The PDK used here is ASAP7 with modified .lib files: the timing, capacitance and power values were changed, while the .lef, .gds and wire RC files are unchanged. All results below are for the modified .lib, and differ from what the original PDK gives.

**config.mk**
```make
export PLATFORM = asap7
export DESIGN_NAME = tinytpu_host_link
export DESIGN_NICKNAME = d
export VERILOG_FILES = /design/src/rtl/tinytpu_host_link.sv
export SDC_FILE = /design/constraint.sdc
export NUM_CORES = 1
export LEC_CHECK = 0
export ABC_AREA = 1
export BUFFER_PORTS_ARGS = -buffer_cell BUFx4_ASAP7_75t_R
export CAP_MARGIN = 20
export CORE_UTILIZATION = 53
export CORNER = TC
export DETAILED_ROUTE_END_ITERATION = 6
export PLACE_DENSITY_LB_ADDON = 0.12
export SLEW_MARGIN = 40
export SYNTH_ARGS = -nofsm -noshare
export SYNTH_HDL_FRONTEND = slang
export SYNTH_SLANG_ARGS = --single-unit
export TC_NLDM_LIB_FILES = /design/modified/asap7sc7p5t_AO_RVT_TT_nldm_211120.lib /design/modified/asap7sc7p5t_INVBUF_RVT_TT_nldm_220122.lib /design/modified/asap7sc7p5t_OA_RVT_TT_nldm_211120.lib /design/modified/asap7sc7p5t_SIMPLE_RVT_TT_nldm_211120.lib /design/modified/asap7sc7p5t_SEQ_RVT_TT_nldm_220123.lib
```
**constraint.sdc**
```tcl
# times in ps, capacitances in fF
create_clock -name clk -period 302 [get_ports clk]
set_clock_uncertainty 15 [all_clocks]
set_input_delay 30.2 -clock clk [delete_from_list [all_inputs] [get_ports clk]]
set_output_delay 30.2 -clock clk [all_outputs]
set_load 2 [all_outputs]
```
**src/rtl/tinytpu_host_link.sv**
```systemverilog
// tinytpu_host_link: host-side master for the tinytpu bit-serial port.
// Serialises the X/Y operand matrices onto data_in_x/data_in_y, pulses init,
// then deserialises the result matrix streamed back on data_out_z.
module tinytpu_host_link #(
  parameter int D_W     = 8,
  parameter int N       = 2,
  parameter int R_W     = 16,
  parameter int TIMEOUT = 1024
) (
  input  logic                 clk,
  input  logic                 rst_n,
  input  logic                 start,
  input  logic [N*N*D_W-1:0]   x_data,
  input  logic [N*N*D_W-1:0]   y_data,
  output logic                 busy,
  output logic [N*N*R_W-1:0]   z_data,
  output logic                 z_valid,
  output logic                 err,
  output logic                 load_en,
  output logic                 data_in_x,
  output logic                 data_in_y,
  output logic                 init,
  input  logic                 data_out_z,
  input  logic                 tx_ready
);

  localparam int X_BITS   = N * N * D_W;
  localparam int Z_BITS   = N * N * R_W;
  localparam int MAX_BITS = (X_BITS > Z_BITS) ? X_BITS : Z_BITS;
  localparam int CNT_W    = $clog2(MAX_BITS + 1);
  localparam int TO_W     = $clog2(TIMEOUT + 1);

  localparam logic [CNT_W-1:0] X_LAST  = CNT_W'(X_BITS);
  localparam logic [CNT_W-1:0] Z_LAST  = CNT_W'(Z_BITS - 1);
  localparam logic [TO_W-1:0]  TO_LAST = TO_W'(TIMEOUT - 1);

  typedef enum logic [2:0] {
    S_IDLE,
    S_SHIFT,
    S_INIT,
    S_WAIT,
    S_RECV,
    S_DONE
  } state_t;

  state_t              state_q;
  logic [X_BITS-1:0]   x_sr_q;
  logic [X_BITS-1:0]   y_sr_q;
  logic [Z_BITS-2:0]   rx_q;
  logic [CNT_W-1:0]    bit_cnt_q;
  logic [TO_W-1:0]     to_cnt_q;
  logic                busy_q;
  logic [Z_BITS-1:0]   z_data_q;
  logic                z_valid_q;
  logic                err_q;
  logic                load_en_q;
  logic                data_in_x_q;
  logic                data_in_y_q;
  logic                init_q;

  // Operands reordered into wire order: stream bit 0 sits at the MSB so the
  // shift register always emits its top bit (element 0 first, MSB first).
  logic [X_BITS-1:0]   x_ser;
  logic [X_BITS-1:0]   y_ser;
  // Receive register including the bit being captured this cycle.
  logic [Z_BITS-1:0]   rx_d;
  // Result matrix unpacked from the received stream into element order.
  logic [Z_BITS-1:0]   z_unpack;

  assign rx_d = {rx_q, data_out_z};

  for (genvar gi = 0; gi < N * N; gi++) begin : g_elem
    for (genvar gb = 0; gb < D_W; gb++) begin : g_opbit
      assign x_ser[X_BITS-1-(gi*D_W+gb)] = x_data[gi*D_W + D_W-1-gb];
      assign y_ser[X_BITS-1-(gi*D_W+gb)] = y_data[gi*D_W + D_W-1-gb];
    end
    for (genvar gb = 0; gb < R_W; gb++) begin : g_resbit
      assign z_unpack[gi*R_W + R_W-1-gb] = rx_d[Z_BITS-1-(gi*R_W+gb)];
    end
  end

  // Transaction FSM with every output registered.
  always_ff @(posedge clk) begin
    if (!rst_n) begin
      state_q     <= S_IDLE;
      x_sr_q      <= '0;
      y_sr_q      <= '0;
      rx_q        <= '0;
      bit_cnt_q   <= '0;
      to_cnt_q    <= '0;
      busy_q      <= 1'b0;
      z_data_q    <= '0;
      z_valid_q   <= 1'b0;
      err_q       <= 1'b0;
      load_en_q   <= 1'b0;
      data_in_x_q <= 1'b0;
      data_in_y_q <= 1'b0;
      init_q      <= 1'b0;
    end else begin
      z_valid_q <= 1'b0;
      err_q     <= 1'b0;
      init_q    <= 1'b0;
      case (state_q)
        S_IDLE: begin
          if (start) begin
            // The first bit goes out immediately, so the count starts at one.
            data_in_x_q <= x_ser[X_BITS-1];
            data_in_y_q <= y_ser[X_BITS-1];
            x_sr_q      <= {x_ser[X_BITS-2:0], 1'b0};
            y_sr_q      <= {y_ser[X_BITS-2:0], 1'b0};
            load_en_q   <= 1'b1;
            bit_cnt_q   <= CNT_W'(1);
            busy_q      <= 1'b1;
            state_q     <= S_SHIFT;
          end
        end
        S_SHIFT: begin
          if (bit_cnt_q == X_LAST) begin
            load_en_q   <= 1'b0;
            data_in_x_q <= 1'b0;
            data_in_y_q <= 1'b0;
            init_q      <= 1'b1;
            state_q     <= S_INIT;
          end else begin
            data_in_x_q <= x_sr_q[X_BITS-1];
            data_in_y_q <= y_sr_q[X_BITS-1];
            x_sr_q      <= {x_sr_q[X_BITS-2:0], 1'b0};
            y_sr_q      <= {y_sr_q[X_BITS-2:0], 1'b0};
            bit_cnt_q   <= bit_cnt_q + 1'b1;
          end
        end
        S_INIT: begin
          to_cnt_q  <= '0;
          bit_cnt_q <= '0;
          state_q   <= S_WAIT;
        end
        S_WAIT: begin
          if (tx_ready) begin
            rx_q      <= rx_d[Z_BITS-2:0];
            bit_cnt_q <= CNT_W'(1);
            state_q   <= S_RECV;
          end else if (to_cnt_q == TO_LAST) begin
            // Give up: z_data keeps the last good result.
            err_q   <= 1'b1;
            busy_q  <= 1'b0;
            state_q <= S_IDLE;
          end else begin
            to_cnt_q <= to_cnt_q + 1'b1;
          end
        end
        S_RECV: begin
          // tx_ready low is a stall: hold the count, no timeout here.
          if (tx_ready) begin
            rx_q      <= rx_d[Z_BITS-2:0];
            bit_cnt_q <= bit_cnt_q + 1'b1;
            if (bit_cnt_q == Z_LAST) begin
              z_data_q  <= z_unpack;
              z_valid_q <= 1'b1;
              state_q   <= S_DONE;
            end
          end
        end
        S_DONE: begin
          busy_q  <= 1'b0;
          state_q <= S_IDLE;
        end
        default: begin
          state_q <= S_IDLE;
        end
      endcase
    end
  end

  assign busy      = busy_q;
  assign z_data    = z_data_q;
  assign z_valid   = z_valid_q;
  assign err       = err_q;
  assign load_en   = load_en_q;
  assign data_in_x = data_in_x_q;
  assign data_in_y = data_in_y_q;
  assign init      = init_q;

endmodule

```
**asap7_excerpts/config.mk**
```make
# Excerpt of asap7/config.mk
# The design's config.mk overrides what is set with ?=.
export DONT_USE_CELLS          = *x1p*_ASAP7* *xp*_ASAP7*
export DONT_USE_CELLS          += SDF* ICG*
export IO_PLACER_H             ?= M4
export IO_PLACER_V             ?= M5
export MIN_ROUTING_LAYER       ?= M2
export MIN_CLK_ROUTING_LAYER   ?= M4
export MAX_ROUTING_LAYER       ?= M7
```
**asap7_excerpts/tech.lef**
```lef
# Excerpt of asap7/lef/asap7_tech_1x_201209.lef
LAYER M1
  TYPE ROUTING ;
  DIRECTION VERTICAL ;
  PITCH 0.036 ;
  WIDTH 0.018 ;
END M1
LAYER M2
  TYPE ROUTING ;
  DIRECTION HORIZONTAL ;
  WIDTH 0.018 ;
  PITCH 0.045 0.036 ;
END M2
LAYER M3
  TYPE ROUTING ;
  DIRECTION VERTICAL ;
  PITCH 0.036 ;
  WIDTH 0.018 ;
END M3
LAYER M4
  TYPE ROUTING ;
  DIRECTION HORIZONTAL ;
  PITCH 0.048 ;
  WIDTH 0.024 ;
END M4
LAYER M5
  TYPE ROUTING ;
  DIRECTION VERTICAL ;
  PITCH 0.048 ;
  WIDTH 0.024 ;
END M5
LAYER M6
  TYPE ROUTING ;
  DIRECTION HORIZONTAL ;
  PITCH 0.064 ;
  WIDTH 0.032 ;
END M6
LAYER M7
  TYPE ROUTING ;
  DIRECTION VERTICAL ;
  PITCH 0.064 ;
  WIDTH 0.032 ;
  TYPE ROUTING ;
  DIRECTION VERTICAL ;
END M7
# Excerpt of asap7/lef/asap7sc7p5t_28_R_1x_220121a.lef
SITE asap7sc7p5t
  CLASS CORE ;
  SIZE 0.054 BY 0.270 ;
END asap7sc7p5t
```
**asap7_excerpts/setRC.tcl**
```tcl
# Excerpt of asap7/setRC.tcl
# Resistance in kohm and capacitance in fF, per um of wire. Final timing uses extracted values instead.
set_layer_rc -layer M2 -resistance 4.62311E-02 -capacitance 1.84542E-01
set_layer_rc -layer M3 -resistance 3.63251E-02 -capacitance 1.53955E-01
set_layer_rc -layer M4 -resistance 2.03083E-02 -capacitance 1.89434E-01
set_layer_rc -layer M5 -resistance 1.93005E-02 -capacitance 1.71593E-01
set_layer_rc -layer M6 -resistance 1.18619E-02 -capacitance 1.76146E-01
set_layer_rc -layer M7 -resistance 1.25311E-02 -capacitance 1.47030E-01
set_wire_rc -signal -resistance 3.23151E-02 -capacitance 1.73323E-01
set_wire_rc -clock -resistance 5.13971E-02 -capacitance 1.44549E-01
```
**asap7_excerpts/modified/cells.lib**
```liberty
/* Modified .lib (not the original ASAP7 values) */
/* An excerpt, not the whole library; the values are the modified ones that the flow read. It holds,
   for a selection of cell families, the type with the most instances after synthesis of the first
   run. It also covers part of the worst setup path after synthesis of the first run. Delay tables
   are given for some arcs of that path, cut to the rows and columns near its slews and loads. The
   other tables are samples, cut to their first index points. All files have the units and
   conditions of the first. Everything else is left out. */
/* /design/modified/asap7sc7p5t_AO_RVT_TT_nldm_211120.lib (modified) */
library (asap7sc7p5t_AO_RVT_TT_nldm_211120) {
  delay_model : table_lookup;
  capacitive_load_unit (1,ff);
  leakage_power_unit : "1pW";
  time_unit : "1ps";
  voltage_unit : "1V";
  input_threshold_pct_fall : 50;
  input_threshold_pct_rise : 50;
  nom_voltage : 0.7;
  output_threshold_pct_fall : 50;
  output_threshold_pct_rise : 50;
  slew_lower_threshold_pct_fall : 10;
  slew_lower_threshold_pct_rise : 10;
  slew_upper_threshold_pct_fall : 90;
  slew_upper_threshold_pct_rise : 90;
  lu_table_template (delay_template_7x7_x1) {
    variable_1 : input_net_transition;
    variable_2 : total_output_net_capacitance;
  }
  cell (AOI21x1_ASAP7_75t_R) {
    area : 0.11664;
    leakage_power () {
      value : 64.7491;
    }
    pin (Y) {
      direction : output;
      function : "(!A1 * !B) + (!A2 * !B)";
      max_capacitance : 23.04;
      timing () {
        related_pin : "A1";
        timing_sense : negative_unate;
        timing_type : combinational;
        cell_rise (delay_template_7x7_x1) {
          index_1 ("5, 10, 20, 40");
          index_2 ("0.36, 0.72, 1.44");
          values ( \
            "7.56607, 8.98102, 11.6998", \
            "8.72096, 10.1225, 12.8576", \
            "10.4441, 12.1313, 15.1707", \
            "12.9024, 14.9662, 18.581" \
          );
        }
      }
    }
    pin (A1) {
      direction : input;
      capacitance : 1.2349;
      rise_capacitance : 1.2197;
      fall_capacitance : 1.2349;
    }
    pin (A2) {
      direction : input;
      capacitance : 1.06925;
      rise_capacitance : 1.06925;
      fall_capacitance : 1.06834;
    }
    pin (B) {
      direction : input;
      capacitance : 1.25915;
      rise_capacitance : 1.25915;
      fall_capacitance : 1.25696;
    }
  }
}
/* /design/modified/asap7sc7p5t_INVBUF_RVT_TT_nldm_220122.lib (modified) */
library (asap7sc7p5t_INVBUF_RVT_TT_nldm_211120) {
  lu_table_template (delay_template_7x7_x1) {
    variable_1 : input_net_transition;
    variable_2 : total_output_net_capacitance;
  }
  cell (BUFx2_ASAP7_75t_R) {
    area : 0.0729;
    leakage_power () {
      value : 83.2199;
    }
    pin (Y) {
      direction : output;
      function : "A";
      max_capacitance : 92.16;
      timing () {
        related_pin : "A";
        timing_sense : positive_unate;
        timing_type : combinational;
        cell_rise (delay_template_7x7_x1) {
          index_1 ("5, 10");
          index_2 ("1.44, 2.88");
          values ( \
            "14.911, 17.8304", \
            "16.4762, 19.3343" \
          );
        }
      }
    }
    pin (A) {
      direction : input;
      capacitance : 0.65182;
      rise_capacitance : 0.65182;
      fall_capacitance : 0.651761;
    }
  }
  cell (INVx1_ASAP7_75t_R) {
    area : 0.04374;
    leakage_power () {
      value : 27.6258;
    }
    pin (Y) {
      direction : output;
      function : "!A";
      max_capacitance : 46.08;
      timing () {
        related_pin : "A";
        timing_sense : negative_unate;
        timing_type : combinational;
        cell_rise (delay_template_7x7_x1) {
          index_1 ("5, 10");
          index_2 ("0.72, 1.44");
          values ( \
            "5.80201, 8.26665", \
            "7.30746, 9.75736" \
          );
        }
      }
    }
    pin (A) {
      direction : input;
      capacitance : 0.700519;
      rise_capacitance : 0.700519;
      fall_capacitance : 0.700201;
    }
  }
}
/* /design/modified/asap7sc7p5t_OA_RVT_TT_nldm_211120.lib (modified) */
library (asap7sc7p5t_OA_RVT_TT_nldm_211120) {
  lu_table_template (delay_template_7x7_x1) {
    variable_1 : input_net_transition;
    variable_2 : total_output_net_capacitance;
  }
  power_lut_template (power_template_7x7_x1) {
    variable_1 : input_transition_time;
    variable_2 : total_output_net_capacitance;
  }
  cell (OA211x2_ASAP7_75t_R) {
    area : 0.11664;
    leakage_power () {
      value : 83.9764;
    }
    pin (Y) {
      direction : output;
      function : "(A1 * B * C) + (A2 * B * C)";
      max_capacitance : 92.16;
      timing () {
        related_pin : "A1";
        timing_sense : positive_unate;
        timing_type : combinational;
        cell_rise (delay_template_7x7_x1) {
          index_1 ("5, 10");
          index_2 ("1.44, 2.88");
          values ( \
            "18.2344, 21.1364", \
            "19.2111, 22.1166" \
          );
        }
      }
      internal_power () {
        related_pin : "C";
        when : "(!A1 * A2 * B)";
        rise_power (power_template_7x7_x1) {
          index_1 ("5, 10, 20");
          index_2 ("1.44, 2.88, 5.76");
          values ( \
            "0.235362, 0.243093, 0.25297", \
            "0.232897, 0.240802, 0.251358", \
            "0.231141, 0.23844, 0.248361" \
          );
        }
      }
    }
    pin (A1) {
      direction : input;
      capacitance : 0.639401;
      rise_capacitance : 0.632891;
      fall_capacitance : 0.639401;
    }
    pin (A2) {
      direction : input;
      capacitance : 0.677149;
      rise_capacitance : 0.676813;
      fall_capacitance : 0.677149;
    }
    pin (B) {
      direction : input;
      capacitance : 0.515894;
      rise_capacitance : 0.515894;
      fall_capacitance : 0.507689;
    }
    pin (C) {
      direction : input;
      capacitance : 0.529835;
      rise_capacitance : 0.529835;
      fall_capacitance : 0.518571;
    }
  }
}
/* /design/modified/asap7sc7p5t_SIMPLE_RVT_TT_nldm_211120.lib (modified) */
library (asap7sc7p5t_SIMPLE_RVT_TT_nldm_211120) {
  lu_table_template (delay_template_7x7_x1) {
    variable_1 : input_net_transition;
    variable_2 : total_output_net_capacitance;
  }
  power_lut_template (power_template_7x7_x1) {
    variable_1 : input_transition_time;
    variable_2 : total_output_net_capacitance;
  }
  cell (AND4x1_ASAP7_75t_R) {
    area : 0.10206;
    leakage_power () {
      value : 46.0639;
    }
    pin (Y) {
      direction : output;
      function : "(A * B * C * D)";
      max_capacitance : 46.08;
      timing () {
        related_pin : "A";
        timing_sense : positive_unate;
        timing_type : combinational;
        cell_rise (delay_template_7x7_x1) {
          index_1 ("5, 10, 20");
          index_2 ("0.72, 1.44, 2.88");
          values ( \
            "33.8127, 39.1089, 48.071", \
            "35.262, 40.6034, 49.4995", \
            "38.617, 43.9075, 52.8392" \
          );
        }
      }
    }
    pin (A) {
      direction : input;
      capacitance : 0.802737;
      rise_capacitance : 0.801175;
      fall_capacitance : 0.802737;
    }
    pin (B) {
      direction : input;
      capacitance : 0.745903;
      rise_capacitance : 0.745903;
      fall_capacitance : 0.730578;
    }
    pin (C) {
      direction : input;
      capacitance : 0.74156;
      rise_capacitance : 0.74156;
      fall_capacitance : 0.723722;
    }
    pin (D) {
      direction : input;
      capacitance : 0.766502;
      rise_capacitance : 0.766502;
      fall_capacitance : 0.748983;
    }
  }
  cell (NAND2x1_ASAP7_75t_R) {
    area : 0.08748;
    leakage_power () {
      value : 37.4066;
    }
    pin (Y) {
      direction : output;
      function : "(!A) + (!B)";
      max_capacitance : 46.08;
      timing () {
        related_pin : "B";
        timing_sense : negative_unate;
        timing_type : combinational;
        cell_fall (delay_template_7x7_x1) {
          index_1 ("10, 20, 40, 80, 160");
          index_2 ("0.72, 1.44, 2.88, 5.76");
          values ( \
            "7.00361, 8.83607, 12.3965, 19.5215", \
            "8.78559, 11.2736, 15.2613, 22.3476", \
            "11.0972, 14.5333, 19.9237, 28.169", \
            "13.7437, 18.3936, 25.8175, 37.0239", \
            "16.5724, 22.8937, 33.0801, 48.4249" \
          );
        }
      }
      internal_power () {
        related_pin : "B";
        rise_power (power_template_7x7_x1) {
          index_1 ("5, 10, 20");
          index_2 ("0.72, 1.44");
          values ( \
            "0.168689, 0.175399", \
            "0.162052, 0.16731", \
            "0.155487, 0.159488" \
          );
        }
      }
    }
    pin (A) {
      direction : input;
      capacitance : 1.0793;
      rise_capacitance : 1.0793;
      fall_capacitance : 1.03983;
    }
    pin (B) {
      direction : input;
      capacitance : 1.07946;
      rise_capacitance : 1.07784;
      fall_capacitance : 1.07946;
    }
  }
  cell (NOR2x1_ASAP7_75t_R) {
    area : 0.08748;
    leakage_power () {
      value : 60.7265;
    }
    pin (Y) {
      direction : output;
      function : "(!A * !B)";
      max_capacitance : 46.08;
      timing () {
        related_pin : "B";
        timing_sense : negative_unate;
        timing_type : combinational;
        cell_rise (delay_template_7x7_x1) {
          index_1 ("10, 20, 40");
          index_2 ("2.88, 5.76, 11.52");
          values ( \
            "21.1283, 34.049, 59.863", \
            "24.8665, 37.8312, 63.5602", \
            "32.0397, 45.3644, 71.1596" \
          );
        }
      }
    }
    pin (A) {
      direction : input;
      capacitance : 1.11151;
      rise_capacitance : 1.06975;
      fall_capacitance : 1.11151;
    }
    pin (B) {
      direction : input;
      capacitance : 1.12907;
      rise_capacitance : 1.12907;
      fall_capacitance : 1.12633;
    }
  }
  cell (NOR2x2_ASAP7_75t_R) {
    area : 0.1458;
    pin (Y) {
      direction : output;
      function : "(!A * !B)";
      max_capacitance : 92.16;
      timing () {
        related_pin : "B";
        timing_sense : negative_unate;
        timing_type : combinational;
        cell_fall (delay_template_7x7_x1) {
          index_1 ("20, 40");
          index_2 ("5.76, 11.52");
          values ( \
            "23.0191, 33.8538", \
            "30.2942, 42.0986" \
          );
        }
      }
    }
    pin (A) {
      direction : input;
      capacitance : 2.14318;
      rise_capacitance : 2.06753;
      fall_capacitance : 2.14318;
    }
    pin (B) {
      direction : input;
      capacitance : 2.27642;
      rise_capacitance : 2.27642;
      fall_capacitance : 2.26831;
    }
  }
  cell (OR3x1_ASAP7_75t_R) {
    area : 0.08748;
    leakage_power () {
      value : 56.3083;
    }
    pin (Y) {
      direction : output;
      function : "(A) + (B) + (C)";
      max_capacitance : 46.08;
      timing () {
        related_pin : "A";
        timing_sense : positive_unate;
        timing_type : combinational;
        cell_rise (delay_template_7x7_x1) {
          index_1 ("5, 10");
          index_2 ("0.72, 1.44, 2.88");
          values ( \
            "13.0386, 16.0377, 21.7371", \
            "14.6808, 17.6742, 23.3826" \
          );
        }
      }
    }
    pin (A) {
      direction : input;
      capacitance : 0.804452;
      rise_capacitance : 0.804452;
      fall_capacitance : 0.8016;
    }
    pin (B) {
      direction : input;
      capacitance : 0.752164;
      rise_capacitance : 0.73677;
      fall_capacitance : 0.752164;
    }
    pin (C) {
      direction : input;
      capacitance : 0.752553;
      rise_capacitance : 0.735723;
      fall_capacitance : 0.752553;
    }
  }
  cell (XOR2x2_ASAP7_75t_R) {
    area : 0.16038;
    leakage_power () {
      value : 153.149;
    }
    pin (Y) {
      direction : output;
      function : "(A * !B) + (!A * B)";
      max_capacitance : 92.16;
      timing () {
        related_pin : "A";
        timing_sense : positive_unate;
        timing_type : combinational;
        when : "!B";
        cell_rise (delay_template_7x7_x1) {
          index_1 ("5, 10, 20");
          index_2 ("1.44, 2.88");
          values ( \
            "19.2618, 22.5285", \
            "20.2705, 23.5349", \
            "22.1408, 25.39" \
          );
        }
      }
    }
    pin (A) {
      direction : input;
      capacitance : 1.06817;
      rise_capacitance : 0.973411;
      fall_capacitance : 1.06817;
    }
    pin (B) {
      direction : input;
      capacitance : 1.12756;
      rise_capacitance : 1.12756;
      fall_capacitance : 1.11863;
    }
  }
}
/* /design/modified/asap7sc7p5t_SEQ_RVT_TT_nldm_220123.lib (modified) */
library (asap7sc7p5t_SEQ_RVT_TT_nldm_220123) {
  lu_table_template (delay_template_7x7) {
    variable_1 : input_net_transition;
    variable_2 : total_output_net_capacitance;
  }
  power_lut_template (passive_power_template_7x1) {
    variable_1 : input_transition_time;
  }
  cell (DFFHQNx1_ASAP7_75t_R) {
    area : 0.2916;
    leakage_power () {
      value : 137.842;
    }
    pin (QN) {
      direction : output;
      function : "IQN";
      max_capacitance : 46.08;
      timing () {
        related_pin : "CLK";
        timing_sense : non_unate;
        timing_type : rising_edge;
        cell_fall (delay_template_7x7) {
          index_1 ("5, 10");
          index_2 ("5.76, 11.52, 23.04");
          values ( \
            "77.0809, 99.363, 140.567", \
            "78.9586, 101.235, 142.458" \
          );
        }
      }
    }
    pin (CLK) {
      direction : input;
      capacitance : 0.560188;
      rise_capacitance : 0.559871;
      fall_capacitance : 0.560188;
      internal_power () {
        when : "(!D * !QN)";
        fall_power (passive_power_template_7x1) {
          index_1 ("5, 10");
          values ( \
            "0.700081, 0.695894" \
          );
        }
      }
    }
    pin (D) {
      direction : input;
      capacitance : 0.65941;
      rise_capacitance : 0.65941;
      fall_capacitance : 0.655733;
    }
    ff (IQN,IQNN) {
      clocked_on : "CLK";
      next_state : "!D";
    }
  }
}
```
# results with the modified .lib
# Cells and area after synthesis of the first run, for the excerpt's cell types
[synth_cells_by_type]
columns = ["cell", "n", "total_area_um2"]
rows = [
  ["NAND2x1", 244, 21.345],
  ["DFFHQNx1", 217, 63.277],
  ["INVx1", 177, 7.742],
  ["OA211x2", 126, 14.697],
  ["AOI21x1", 93, 10.848],
  ["NOR2x1", 81, 7.086],
  ["OR3x1", 74, 6.474],
  ["BUFx2", 58, 4.228],
  ["NOR2x2", 3, 0.437],
  ["XOR2x2", 2, 0.321],
  ["AND4x1", 1, 0.102],
  ["other types (18)", 142, 15.411],
  ["total", 1218, 151.967],
]

# Slew, load and delay along the worst setup path after synthesis of the first run
# No wires, ideal clock.
[synth_launch]
path_kind = "register -> register"
launch_clock_arrival_ps = 0.0
[synth_path_arcs]
columns = ["cell", "arc", "edges", "input_slew_ps", "load_fF", "cell_delay_ps"]
rows = [
  ["DFFHQNx1", "CLK -> QN", "rise -> fall", 0.0, 7.91, 83.5],
  ["NAND2x2", "A -> Y", "fall -> rise", 71.8, 4.37, 32.0],
  ["NOR2x2", "B -> Y", "rise -> fall", 34.7, 7.26, 31.4],
  ["NAND3x2", "C -> Y", "fall -> rise", 36.9, 4.43, 28.0],
  ["NAND2x1", "B -> Y", "rise -> fall", 31.8, 3.08, 18.6],
  ["NOR2x1", "B -> Y", "fall -> rise", 23.1, 6.47, 42.2],
  ["NAND2x1", "B -> Y", "rise -> fall", 69.2, 1.23, 16.1],
  ["AOI21x1", "A1 -> Y", "fall -> rise", 19.9, 0.66, 11.8],
]
[synth_capture]
arrival_time_ps = 263.6
required_time_ps = 263.7
slack_ps = 0.2

# results with the modified .lib
==> results.txt, run 1 <==
Max-slew violation count = 0
Required time of the worst setup path = 356 ps
Placer congestion estimate = 0.531
Register-to-register setup slack = -2 ps
Detail Placement HPWL = 1.71 mm
Achievable Freq = 3290 MHz
Post-synthesis area per instance = 0.125 sq um
Total wire length after detailed routing = 2.86 mm
Worst slew margin relative to its limit = 67.0%
# H-tree levels = 1
Total congestion overflow = 0
Worst stage delay on the critical path = 54 ps
Clock tree sinks = 217
Initial standard-cell utilization of the core = 53.7%
# rows = 62
Setup repair after global routing missed its margin = yes
DR WL M4 = 220 um
Setup crit end kind = flip-flop
Placeable core area = 283 sq um
Number of synthesis warnings = 1
Total design power = 2880 uW
Switching pwr = 891 uW
Library cell contributing the largest single delay on the critical path = DFFHQNx1_ASAP7_75t_R
Number of instances in the synthesized netlist = 1218
Maximum fanout along the worst path = 23
Failing checks = negative setup slack
Clock edge transition at the registers on the reported setup and hold paths = 16 ps
Hold WC Path Type = primary input to flip-flop
Number of global-route vias before repair = 10300
Area share of the largest cell type after synthesis = 41.6%
Area growth from synthesis to layout = 24.5%
Setup-failing EPs final = 5
ANT nets after route = 0
Status = complete, but fails checks
Top sig layer = M5
Buf+Inv Stages, Crit Path = 4
Top FF cell, synth = DFFHQNx1_ASAP7_75t_R
Detailed-router iteration count before antenna repair = 4
Post-synthesis sequential element count = 217
Cell leakage power = 0.104 uW
Post-layout instance count excluding filler cells = 1686
Die outline height = 18.9 um
Power share of the sequential group = 47.5%
CP cell instances = BUFx3 > NAND2x2 > NOR2x2 > INVx3 > BUFx3 > AO21x1 > BUFx2 > OA211x2
Post-route clock period utilization = 101%
Total M3 wirelength after detailed routing = 1.41 mm
Leading area contributor after synthesis = DFFHQNx1_ASAP7_75t_R
Library cells used by synthesis = 29
Combined area of all synthesized cells = 152 sq um
Logic depth of the worst path, buffers included = 8
Worst Setup SP = state_q[2]
Power per cell area = 15200 mW/mm^2
CTS tree = done
Logic gate share of total power = 28.3%
Worst-case vdd ir drop = 5930 uV
Dominant cell by count in the synthesized netlist = NAND2x1_ASAP7_75t_R
Cell at the root of the clock tree = BUFx4_ASAP7_75t_R
DR vias/cell = 6.44
Startpoint of the worst register-to-register path = state_q[2]
Min cycle time layout = 304 ps
Setup slack after layout = -2.14 ps
Share of flip-flops with an asynchronous set or reset = 0%
Layout Nets = 1614
Maximum number of pins on one net before global-route repair = 68
Cell Count Post-Placement = 1438
GRT Total Usage = 9.32%
Full die area = 358 sq um
Arr. time, crit path = 359 ps
Most common cell type on the critical path = BUFx3_ASAP7_75t_R
Worst Setup Start Kind = flip-flop
Cell types with the largest area share after synthesis = DFFHQNx1_ASAP7_75t_R 42%, NAND2x1_ASAP7_75t_R 14%, OA211x2_ASAP7_75t_R 9.7%
# Max-Cap Violations = 0
Share of final-layout standard cells stronger than drive strength 1 = 37.8%
Commonest cells post-synth = 244 x NAND2x1_ASAP7_75t_R, 217 x DFFHQNx1_ASAP7_75t_R, 177 x INVx1_ASAP7_75t_R, 126 x OA211x2_ASAP7_75t_R, 93 x AOI21x1_ASAP7_75t_R
Worst skew pair latency = 85 ps
First-iteration detailed-routing DRC count = 274
DRC = 0
Final Hold Viols = 0
Switching Fraction = 30.9%
Post-route M2 wirelength = 1.15 mm
Detailed-route via count = 10900
Startpoint of the most critical hold path = rst_n
Part of the total power dissipated in the clock network = 24.2%
# diodes = 0
CTS Buf Count = 24
Number of buffers inserted by port buffering = 139
I/O pin count = 140
Int Power = 1990 uW
Fraction of the yosys area taken by sequential cells = 41.6%
Average wire per standard cell = 1.70 um
Worst Hold Path Cells = 5
R2R depth = 8
Largest buffer count on any clock path = 3
Largest delay share family, worst path = buffers and inverters
Wire length of the first global-routing pass = 4.66 mm
Mapped Nets = 1287
Pin slew with the least headroom to its limit = 105 ps
Path type of the worst setup path = flip-flop to flip-flop
Floorplan die width = 18.9 um
state kept, by name, summed over array words and instances, names as in the netlist:
register,flops
z_data,64
rx_q,63
x_sr_q,31
y_sr_q,31
to_cnt_q,11
bit_cnt_q,7
state_q,3
busy,1
data_in_x,1
data_in_y,1
err,1
init,1
load_en,1
z_valid,1
placed cells by master (no fill, tap or decap), types with 6 or more instances in the layout:
cell type,count
DFFHQNx1_ASAP7_75t_R,216
OR3x1_ASAP7_75t_R,74
BUFx2_ASAP7_75t_R,205
BUFx3_ASAP7_75t_R,30
OAI21x1_ASAP7_75t_R,13
OA21x2_ASAP7_75t_R,8
BUFx6f_ASAP7_75t_R,10
AO21x1_ASAP7_75t_R,65
BUFx10_ASAP7_75t_R,6
NOR2x1_ASAP7_75t_R,80
BUFx8_ASAP7_75t_R,31
OA211x2_ASAP7_75t_R,126
BUFx4_ASAP7_75t_R,142
AOI21x1_ASAP7_75t_R,93
INVx1_ASAP7_75t_R,176
NAND2x2_ASAP7_75t_R,7
NAND2x1_ASAP7_75t_R,243
through the flow:
| step | utilization [%] | cell area (sq um) | setup TNS (ps) | worst slack (ps) | hold slack [ps] |
|---|---|---|---|---|---|
| 3_5_place_dp | 58.9 | 167 | -110 | -4.82 | 47.7 |
| 5_1_grt | 66.9 | 189 | -130 | -9.95 | -0.0437 |
| 4_1_cts | 65.9 | 186 | 0 | 1.71 | 0.00476 |
| 2_1_floorplan | - | 152 | 0 | 0.153 | 22.9 |
| 6_report | 66.9 | 189 | -5.91 | -2.14 | 4.52 |
| 3_3_place_gp | 58.9 | 167 | -9.20 | -1.10 | 47.8 |
power by group through the flow:
stage / clock, uW / combinational [uW] / sequential, uW
after global routing: 731 / 854 / 1370
after global placement: 0 / 714 / 1400
final: 697 / 816 / 1370
after CTS: 705 / 780 / 1370
after floorplan: 0 / 653 / 1390
after detailed placement: 0 / 717 / 1400
path summary, 6_finish.rpt:
path,endpoint
worst max register to register,y_sr_q[5]
worst min-delay path,state_q[0]
worst min register to register,y_sr_q[1]
worst max-delay path,y_sr_q[5]
worst reg2reg max path, delay by kind of cell (launching register included):
family | cells | stage delay, ps
buf+inv | 4 | 113
compound gates | 2 | 56
flops | 1 | 54
simple gates | 2 | 51
area by class of cell:
| cell class | instances | area, sq um |
|---|---|---|
| multi-input cells | 732 | 72.8 |
| flip-flops and latches | 217 | 63.3 |
| fillers | 1431 | 93.7 |
| well taps | 124 | 3.62 |
| clock buffers | 43 | 6.91 |
| inverters | 182 | 8.14 |
| repair buffers | 388 | 34.4 |
cells by family after synthesis:
family | count (synthesis) | synth area share, %
flip-flops | 217 | 41.6
XOR/XNOR | 3 | 0.317
AO/OA/AOI/OAI | 309 | 22.5
AND/OR/NAND/NOR | 420 | 25.1
buffers and inverters | 269 | 10.5
per-layer routing:
metal / up-vias / global-route usage, %
M4: 78 / 2.81
M6: 0 / 0
M2: 5730 / 21.9
M1: 4576 / -
M7: - / 0
M3: 467 / 18.7
M5: 0 / 1.94
repair_timing:
item,CTS,global route
setup endpoints to repair,74,139
setup buffers,0,5
resized for setup,1,18
endpoints found under the hold margin,83,23
pin swaps,0,1
hold buffers,177,23
Power figures use the tool's default switching activity.
==> inputs of run 2 (changes only) <==
--- a/config.mk
+++ b/config.mk
@@ -5,7 +5,6 @@
 export SDC_FILE = /design/constraint.sdc
 export NUM_CORES = 1
 export LEC_CHECK = 0
-export ABC_AREA = 1
 export BUFFER_PORTS_ARGS = -buffer_cell BUFx4_ASAP7_75t_R
 export CAP_MARGIN = 20
 export CORE_UTILIZATION = 53
# results with the modified .lib
==> run 2 against run 1 <==
  * The run still ends with negative setup slack unresolved
  * Flip-flop and latch count unchanged
  * Synthesized cell count decreased by 15%
  * Hold slack gained 6.6 ps
  * Synthesized area shrank 7.9%
  * Critical path depth shrank 1
  * Die area fell by 7.1%
  * Sequential share of layout area up 0.62 points
  * Fmax is 7.9% lower
  * Register-to-register slack lost 26 ps
  * Final area down 1.8%
  * Critical endpoint is now z_data[41]
  * Largest cell class unchanged
  * Largest power group unchanged
==> results.txt, run 2 <==
Die outline height = 18.2 um (was 18.9 um)
Number of synthesis warnings = 1 (unchanged)
Library cells used by synthesis = 33 (was 29)
DR vias/cell = 6.78 (was 6.44)
Most common cell after layout, fill and taps aside = DFFHQNx1_ASAP7_75t_R (was NAND2x1_ASAP7_75t_R)
Clock tree sinks = 217 (unchanged)
Area growth from synthesis to layout = 32.7% (was 24.5%)
Worst Hold Path Cells = 7 (was 5)
Worst-case vdd ir drop = 5890 uV (was 5930 uV)
Commonest non-fill, non-tap cells in the layout = 217 x DFFHQNx1_ASAP7_75t_R, 206 x BUFx2_ASAP7_75t_R, 190 x OA211x2_ASAP7_75t_R, 171 x NAND2x1_ASAP7_75t_R, 158 x INVx1_ASAP7_75t_R (was 243 x NAND2x1_ASAP7_75t_R, 216 x DFFHQNx1_ASAP7_75t_R, 205 x BUFx2_ASAP7_75t_R, 176 x INVx1_ASAP7_75t_R, 142 x BUFx4_ASAP7_75t_R)
R2R depth = 7 (was 8)
Post-route clock period utilization = 109% (was 101%)
Leading area contributor after synthesis = DFFHQNx1_ASAP7_75t_R (unchanged)
Placeable core area = 258 sq um (was 283 sq um)
Arr. time, crit path = 385 ps (was 359 ps)
Power per cell area = 12300 mW/mm^2 (was 15200 mW/mm^2)
Area share of the largest cell type after synthesis = 45.2% (was 41.6%)
# rows = 59 (was 62)
Total wire length after detailed routing = 2.83 mm (was 2.86 mm)
Setup WS pre-CTS = -32.4 ps (was -4.82 ps)
CTS Buf Count = 25 (was 24)
Number of global-route vias before repair = 10100 (was 10300)
Min cycle time layout = 330 ps (was 304 ps)
Required time of the worst setup path = 357 ps (was 356 ps)
Startpoint of the worst register-to-register path = bit_cnt_q[0] (was state_q[2])
Detailed-route via count = 10500 (was 10900)
Setup repair after global routing missed its margin = yes (unchanged)
Pin slew with the least headroom to its limit = 137 ps (was 105 ps)
Detailed-router iteration count before antenna repair = 4 (unchanged)
Wire length of the first global-routing pass = 4.65 mm (was 4.66 mm)
Fraction of the yosys area taken by sequential cells = 45.2% (was 41.6%)
Multi-input gate area = 64.0 sq um (was 72.8 sq um)
Setup-failing EPs final = 133 (was 5)
Total congestion overflow = 0 (unchanged)
Fill cell count = 1214 (was 1431)
CTS tree = done (unchanged)
Path type of the worst setup path = flip-flop to flip-flop (unchanged)
Maximum fanout along the worst path = 14 (was 23)
# diodes = 0 (unchanged)
Register-to-register setup slack = -28 ps (was -2 ps)
Placer congestion estimate = 0.538 (was 0.531)
Initial standard-cell utilization of the core = 54.2% (was 53.7%)
GRT Total Usage = 10.0% (was 9.32%)
Hold Path End = x_sr_q[17] (was state_q[0])
Dominant cell by count in the synthesized netlist = DFFHQNx1_ASAP7_75t_R (was NAND2x1_ASAP7_75t_R)
Worst skew pair latency = 87 ps (was 85 ps)
Worst Setup Start Kind = flip-flop (unchanged)
Reg-to-reg endpoint = z_data[41] (was y_sr_q[5])
Layout Nets = 1486 (was 1614)
Post-synthesis area per instance = 0.136 sq um (was 0.125 sq um)
Cell types with the largest area share after synthesis = DFFHQNx1_ASAP7_75t_R 45%, OA211x2_ASAP7_75t_R 16%, NAND2x1_ASAP7_75t_R 12% (was DFFHQNx1_ASAP7_75t_R 42%, NAND2x1_ASAP7_75t_R 14%, OA211x2_ASAP7_75t_R 9.7%)
Status = complete, but fails checks (unchanged)
# H-tree levels = 1 (unchanged)
Hold WC Path Type = primary input to flip-flop (unchanged)
Achievable Freq = 3030 MHz (was 3290 MHz)
Clock edge transition at the registers on the reported setup and hold paths = 16 ps (about the same)
ANT nets after route = 0 (unchanged)
Commonest cells post-synth = 217 x DFFHQNx1_ASAP7_75t_R, 192 x NAND2x1_ASAP7_75t_R, 190 x OA211x2_ASAP7_75t_R, 159 x INVx1_ASAP7_75t_R, 70 x BUFx2_ASAP7_75t_R (was 244 x NAND2x1_ASAP7_75t_R, 217 x DFFHQNx1_ASAP7_75t_R, 177 x INVx1_ASAP7_75t_R, 126 x OA211x2_ASAP7_75t_R, 93 x AOI21x1_ASAP7_75t_R)
Combined area of all synthesized cells = 140 sq um (was 152 sq um)
Average wire per standard cell = 1.83 um (was 1.70 um)
Maximum number of pins on one net before global-route repair = 115 (was 68)
Share of flip-flops with an asynchronous set or reset = 0% (unchanged)
Detail Placement HPWL = 1.65 mm (was 1.71 mm)
Worst slew margin relative to its limit = 57.1% (was 67.0%)
DRC = 0 (unchanged)
Mapped Nets = 1099 (was 1287)
Setup crit end kind = flip-flop (unchanged)
First-iteration detailed-routing DRC count = 338 (was 274)
Startpoint of the most critical hold path = x_data[8] (was rst_n)
I/O pin count = 140 (unchanged)
Failing checks = negative setup slack (unchanged)
Cell leakage power = 0.108 uW (was 0.104 uW)
Share of final-layout standard cells stronger than drive strength 1 = 51.5% (was 37.8%)
Flip-flop count of the largest register after layout = 64 (unchanged)
Max-slew violation count = 0 (unchanged)
Sequential Area = 63.3 sq um (about the same)
Number of instances in the synthesized netlist = 1030 (was 1218)
Final Hold Viols = 0 (unchanged)
# Max-Cap Violations = 0 (unchanged)
Cell at the root of the clock tree = BUFx4_ASAP7_75t_R (unchanged)
Total design power = 2280 uW (was 2880 uW)
Number of buffers inserted by port buffering = 139 (unchanged)
Post-synthesis sequential element count = 217 (unchanged)
Full die area = 333 sq um (was 358 sq um)
Floorplan die width = 18.2 um (was 18.9 um)
Top FF cell, synth = DFFHQNx1_ASAP7_75t_R (unchanged)
Largest buffer count on any clock path = 3 (unchanged)
Setup slack after layout = -28.3 ps (was -2.14 ps)
Setup tns final = -2975 ps (was -5.91 ps)
run 2: where the power goes:
| part | switching (uW) | internal (uW) |
|---|---|---|
| logic | 228 | 221 |
| clock network | 330 | 320 |
| registers | 37.6 | 1150 |
run 2: timing repair:
| action | 4_1_cts | 5_1_grt |
|---|---|---|
| cloned | 6 | 1 |
| setup buffers | 12 | 3 |
| pin swaps | 25 | 9 |
| endpoints found under the setup margin | 135 | 153 |
| hold endpoints to repair | 87 | 0 |
| hold buffers | 202 | 0 |
| gates resized for setup | 57 | 9 |
run 2: layout make-up:
type / instances / share of cell area, %
multi-input cells: 567 / 34.4
flip-flops and latches: 217 / 34.1
repair buffers: 447 / 22.6
well taps: 118 / 1.85
clock buffers: 38 / 3.29
clock inverters: 1 / 0.0392
inverters: 159 / 3.75
run 2: logic make-up after synthesis:
family | Yosys count | share of synthesized area (%)
DFF | 217 | 45.2
AOI/OAI and AO/OA | 306 | 28.0
and+or+nand+nor | 261 | 16.7
buffers and inverters | 246 | 10.1
run 2: worst max path at each step:
stage,start,endpoint,slack [ps]
3_5_place_dp,bit_cnt_q[1],z_data[33],-32
6_report,bit_cnt_q[0],z_data[41],-28
2_1_floorplan,bit_cnt_q[0],z_data[0],-25
5_1_grt,bit_cnt_q[0],x_sr_q[18],-35
4_1_cts,bit_cnt_q[0],z_data[54],-24
3_3_place_gp,bit_cnt_q[1],z_data[34],-29
run 2: layer usage:
layer  wire [um]  track usage (%)
M7             0                0
M6             0                0
M5           130             3.24
M4           192             2.36
M3          1370             19.9
M2          1130             23.5
run 2: worst max-delay path: stages, from the launching register on:
cell and delay (ps):
DFFHQNx1_ASAP7_75t_R 64, OR5x1_ASAP7_75t_R 55, OR4x1_ASAP7_75t_R 43, OR4x1_ASAP7_75t_R 48, BUFx6f_ASAP7_75t_R 25, BUFx6f_ASAP7_75t_R 25
NAND2x1_ASAP7_75t_R 11, OA211x2_ASAP7_75t_R 19
run 2: through the flow:
step | instance area, sq um | std cells | hold slack (ps) | util [%]
floorplan | 140 | 1030 | 25.1 | -
global placement | 160 | 1285 | 46.2 | 61.9
detailed placement | 160 | 1285 | 46.1 | 61.9
CTS | 185 | 1544 | 7.51 | 71.7
global route | 186 | 1547 | 6.30 | 72.0
finish | 186 | 1547 | 11.1 | 72.0
==> inputs of run 3 (changes only) <==
--- a/config.mk
+++ b/config.mk
@@ -10,7 +10,7 @@
 export CORE_UTILIZATION = 53
 export CORNER = TC
 export DETAILED_ROUTE_END_ITERATION = 6
-export PLACE_DENSITY_LB_ADDON = 0.12
+export PLACE_DENSITY = 0.8
 export SLEW_MARGIN = 40
 export SYNTH_ARGS = -nofsm -noshare
 export SYNTH_HDL_FRONTEND = slang
# results with the modified .lib
==> run 3 against run 2 <==
  * The flow still finishes with violations (negative setup slack)
  * Flip-flop and latch count stayed put
  * Non-clock buffer count shrank 34
  * Die area unchanged
  * Count of clock-buffer cells in the layout is 3 higher
  * Critical path type unchanged
  * Critical endpoint is now x_sr_q[15]
==> results.txt, run 3 (synthesized netlist as in run 2, its figures left out) <==
Setup slack after layout = -32.8 ps (was -28.3 ps)
Most common cell after layout, fill and taps aside = DFFHQNx1_ASAP7_75t_R (unchanged)
Worst hold margin = 6.41 ps (was 11.1 ps)
Clock tree sinks = 217 (unchanged)
DR WL M4 = 210 um (was 192 um)
CTS tree = done (unchanged)
Number of buffers inserted by port buffering = 139 (unchanged)
Required time of the worst setup path = 349 ps (was 357 ps)
Detail Placement HPWL = 1.63 mm (was 1.65 mm)
Full die area = 333 sq um (unchanged)
Max-slew violation count = 0 (unchanged)
Placed cell areas = 158 sq um (was 160 sq um)
# diodes = 0 (unchanged)
Worst slew margin relative to its limit = 33.7% (was 57.1%)
Maximum fanout along the worst path = 32 (was 14)
First-iteration detailed-routing DRC count = 395 (was 338)
Area growth from synthesis to layout = 29.0% (was 32.7%)
Setup repair after global routing missed its margin = yes (unchanged)
Share of final-layout standard cells stronger than drive strength 1 = 48.9% (was 51.5%)
Commonest non-fill, non-tap cells in the layout = 217 x DFFHQNx1_ASAP7_75t_R, 211 x BUFx2_ASAP7_75t_R, 192 x NAND2x1_ASAP7_75t_R, 190 x OA211x2_ASAP7_75t_R, 158 x INVx1_ASAP7_75t_R (was 217 x DFFHQNx1_ASAP7_75t_R, 206 x BUFx2_ASAP7_75t_R, 190 x OA211x2_ASAP7_75t_R, 171 x NAND2x1_ASAP7_75t_R, 158 x INVx1_ASAP7_75t_R)
Fill cell count = 1135 (was 1214)
# H-tree levels = 1 (unchanged)
Total M3 wirelength after detailed routing = 1.47 mm (was 1.37 mm)
Core Util, Final = 69.9% (was 72.0%)
I/O pin count = 140 (unchanged)
Total design power = 2260 uW (was 2280 uW)
Worst Setup Start Kind = flip-flop (unchanged)
Arr. time, crit path = 382 ps (was 385 ps)
Sequential Area = 63.3 sq um (unchanged)
Wire length of the first global-routing pass = 4.72 mm (was 4.65 mm)
Flip-flop count of the largest register after layout = 64 (unchanged)
Cell at the root of the clock tree = BUFx4_ASAP7_75t_R (unchanged)
Status = complete, but fails checks (unchanged)
Pin slew with the least headroom to its limit = 212 ps (was 137 ps)
Total wire length after detailed routing = 2.90 mm (was 2.83 mm)
Number of global-route vias before repair = 9999 (was 10100)
Worst-case vdd ir drop = 7850 uV (was 5890 uV)
DR vias/cell = 6.89 (was 6.78)
Placer congestion estimate = 0.526 (was 0.538)
Path type of the worst setup path = flip-flop to flip-flop (unchanged)
Final Hold Viols = 0 (unchanged)
Multi-input gate area = 62.8 sq um (was 64.0 sq um)
Min cycle time layout = 335 ps (was 330 ps)
GRT Total Usage = 10.2% (was 10.0%)
# rows = 59 (unchanged)
Worst skew pair latency = 86 ps (was 87 ps)
Total congestion overflow = 0 (unchanged)
# Max-Cap Violations = 0 (unchanged)
Cell leakage power = 0.102 uW (was 0.108 uW)
Setup crit end kind = flip-flop (unchanged)
Layout Nets = 1451 (was 1486)
Largest buffer count on any clock path = 3 (unchanged)
Setup-failing EPs final = 134 (was 133)
Achievable Freq = 2990 MHz (was 3030 MHz)
DRC = 0 (unchanged)
Failing checks = negative setup slack (unchanged)
Clock edge transition at the registers on the reported setup and hold paths = 16 ps (about the same)
Maximum number of pins on one net before global-route repair = 123 (was 115)
Finished Cell Area = 180 sq um (was 186 sq um)
CTS Buf Count = 24 (was 25)
Detailed-route via count = 10400 (was 10500)
Hold WC Path Type = primary input to flip-flop (unchanged)
Die outline height = 18.2 um (unchanged)
Initial standard-cell utilization of the core = 54.2% (unchanged)
ANT nets after route = 0 (unchanged)
Placeable core area = 258 sq um (unchanged)
Detailed-router iteration count before antenna repair = 4 (unchanged)
Average wire per standard cell = 1.91 um (was 1.83 um)
Power per cell area = 12500 mW/mm^2 (was 12300 mW/mm^2)
Post-route M2 wirelength = 1.09 mm (was 1.13 mm)
Floorplan die width = 18.2 um (unchanged)
Setup WS pre-CTS = -32.3 ps (was -32.4 ps)
Post-route clock period utilization = 111% (was 109%)
## run 3: critical path, cell delays in order, from the launching register on
cell and delay (ps):
DFFHQNx1_ASAP7_75t_R 67, BUFx3_ASAP7_75t_R 23, AND3x4_ASAP7_75t_R 35, AND5x2_ASAP7_75t_R 46, BUFx6f_ASAP7_75t_R 21, AOI21x1_ASAP7_75t_R 16, BUFx10_ASAP7_75t_R 29, OA211x2_ASAP7_75t_R 32
AOI211x1_ASAP7_75t_R 18
## run 3: through the flow
step,TNS (ps),std cells
2_1_floorplan,-2095,1030
3_5_place_dp,-2902,1266
4_1_cts,-2813,1512
3_3_place_gp,-2559,1266
5_1_grt,-4167,1515
6_report,-3085,1515
## run 3: routing by layer
layer | global-route usage [%] | vias to the layer above | share of wire (%)
M7 | 0 | - | 0
M6 | 0 | 0 | 0
M5 | 3.42 | 0 | 4.4
M4 | 2.63 | 130 | 7.2
M3 | 21.4 | 529 | 51
M2 | 22.4 | 5563 | 37
M1 | - | 4221 | -
## run 3: final timing paths
kind,cells after the start,endpoint,slack [ps],start
worst max-delay path,8,x_sr_q[15],-33,bit_cnt_q[2]
worst min-delay path,3,bit_cnt_q[6],6,rst_n
worst max register to register,8,x_sr_q[15],-33,bit_cnt_q[2]
worst min register to register,1,x_sr_q[30],47,x_sr_q[30]
## run 3: area by class of cell
cell class	instances	area share, %
flip-flops and latches	217	35.1
multi-input cells	567	34.8
repair buffers	413	21.0
inverters	159	3.86
clock buffers	41	3.36
well taps	118	1.91
## run 3: power by group
group          internal, uW  switching [uW]  total [uW]  leakage, uW
Combinational           213             227         441       0.0682
Clock                   309             329         638      0.00486
Sequential             1150            38.8        1180       0.0288
Total                  1670             595        2260        0.102
## run 3: what timing repair did
action / in CTS / in global routing
hold buffers: 201 / 1
pin swaps: 3 / 7
gates resized for setup: 3 / 12
setup buffers: 4 / 0
hold endpoints to repair: 101 / 2
cloned: 0 / 2
endpoints found under the setup margin: 136 / 171
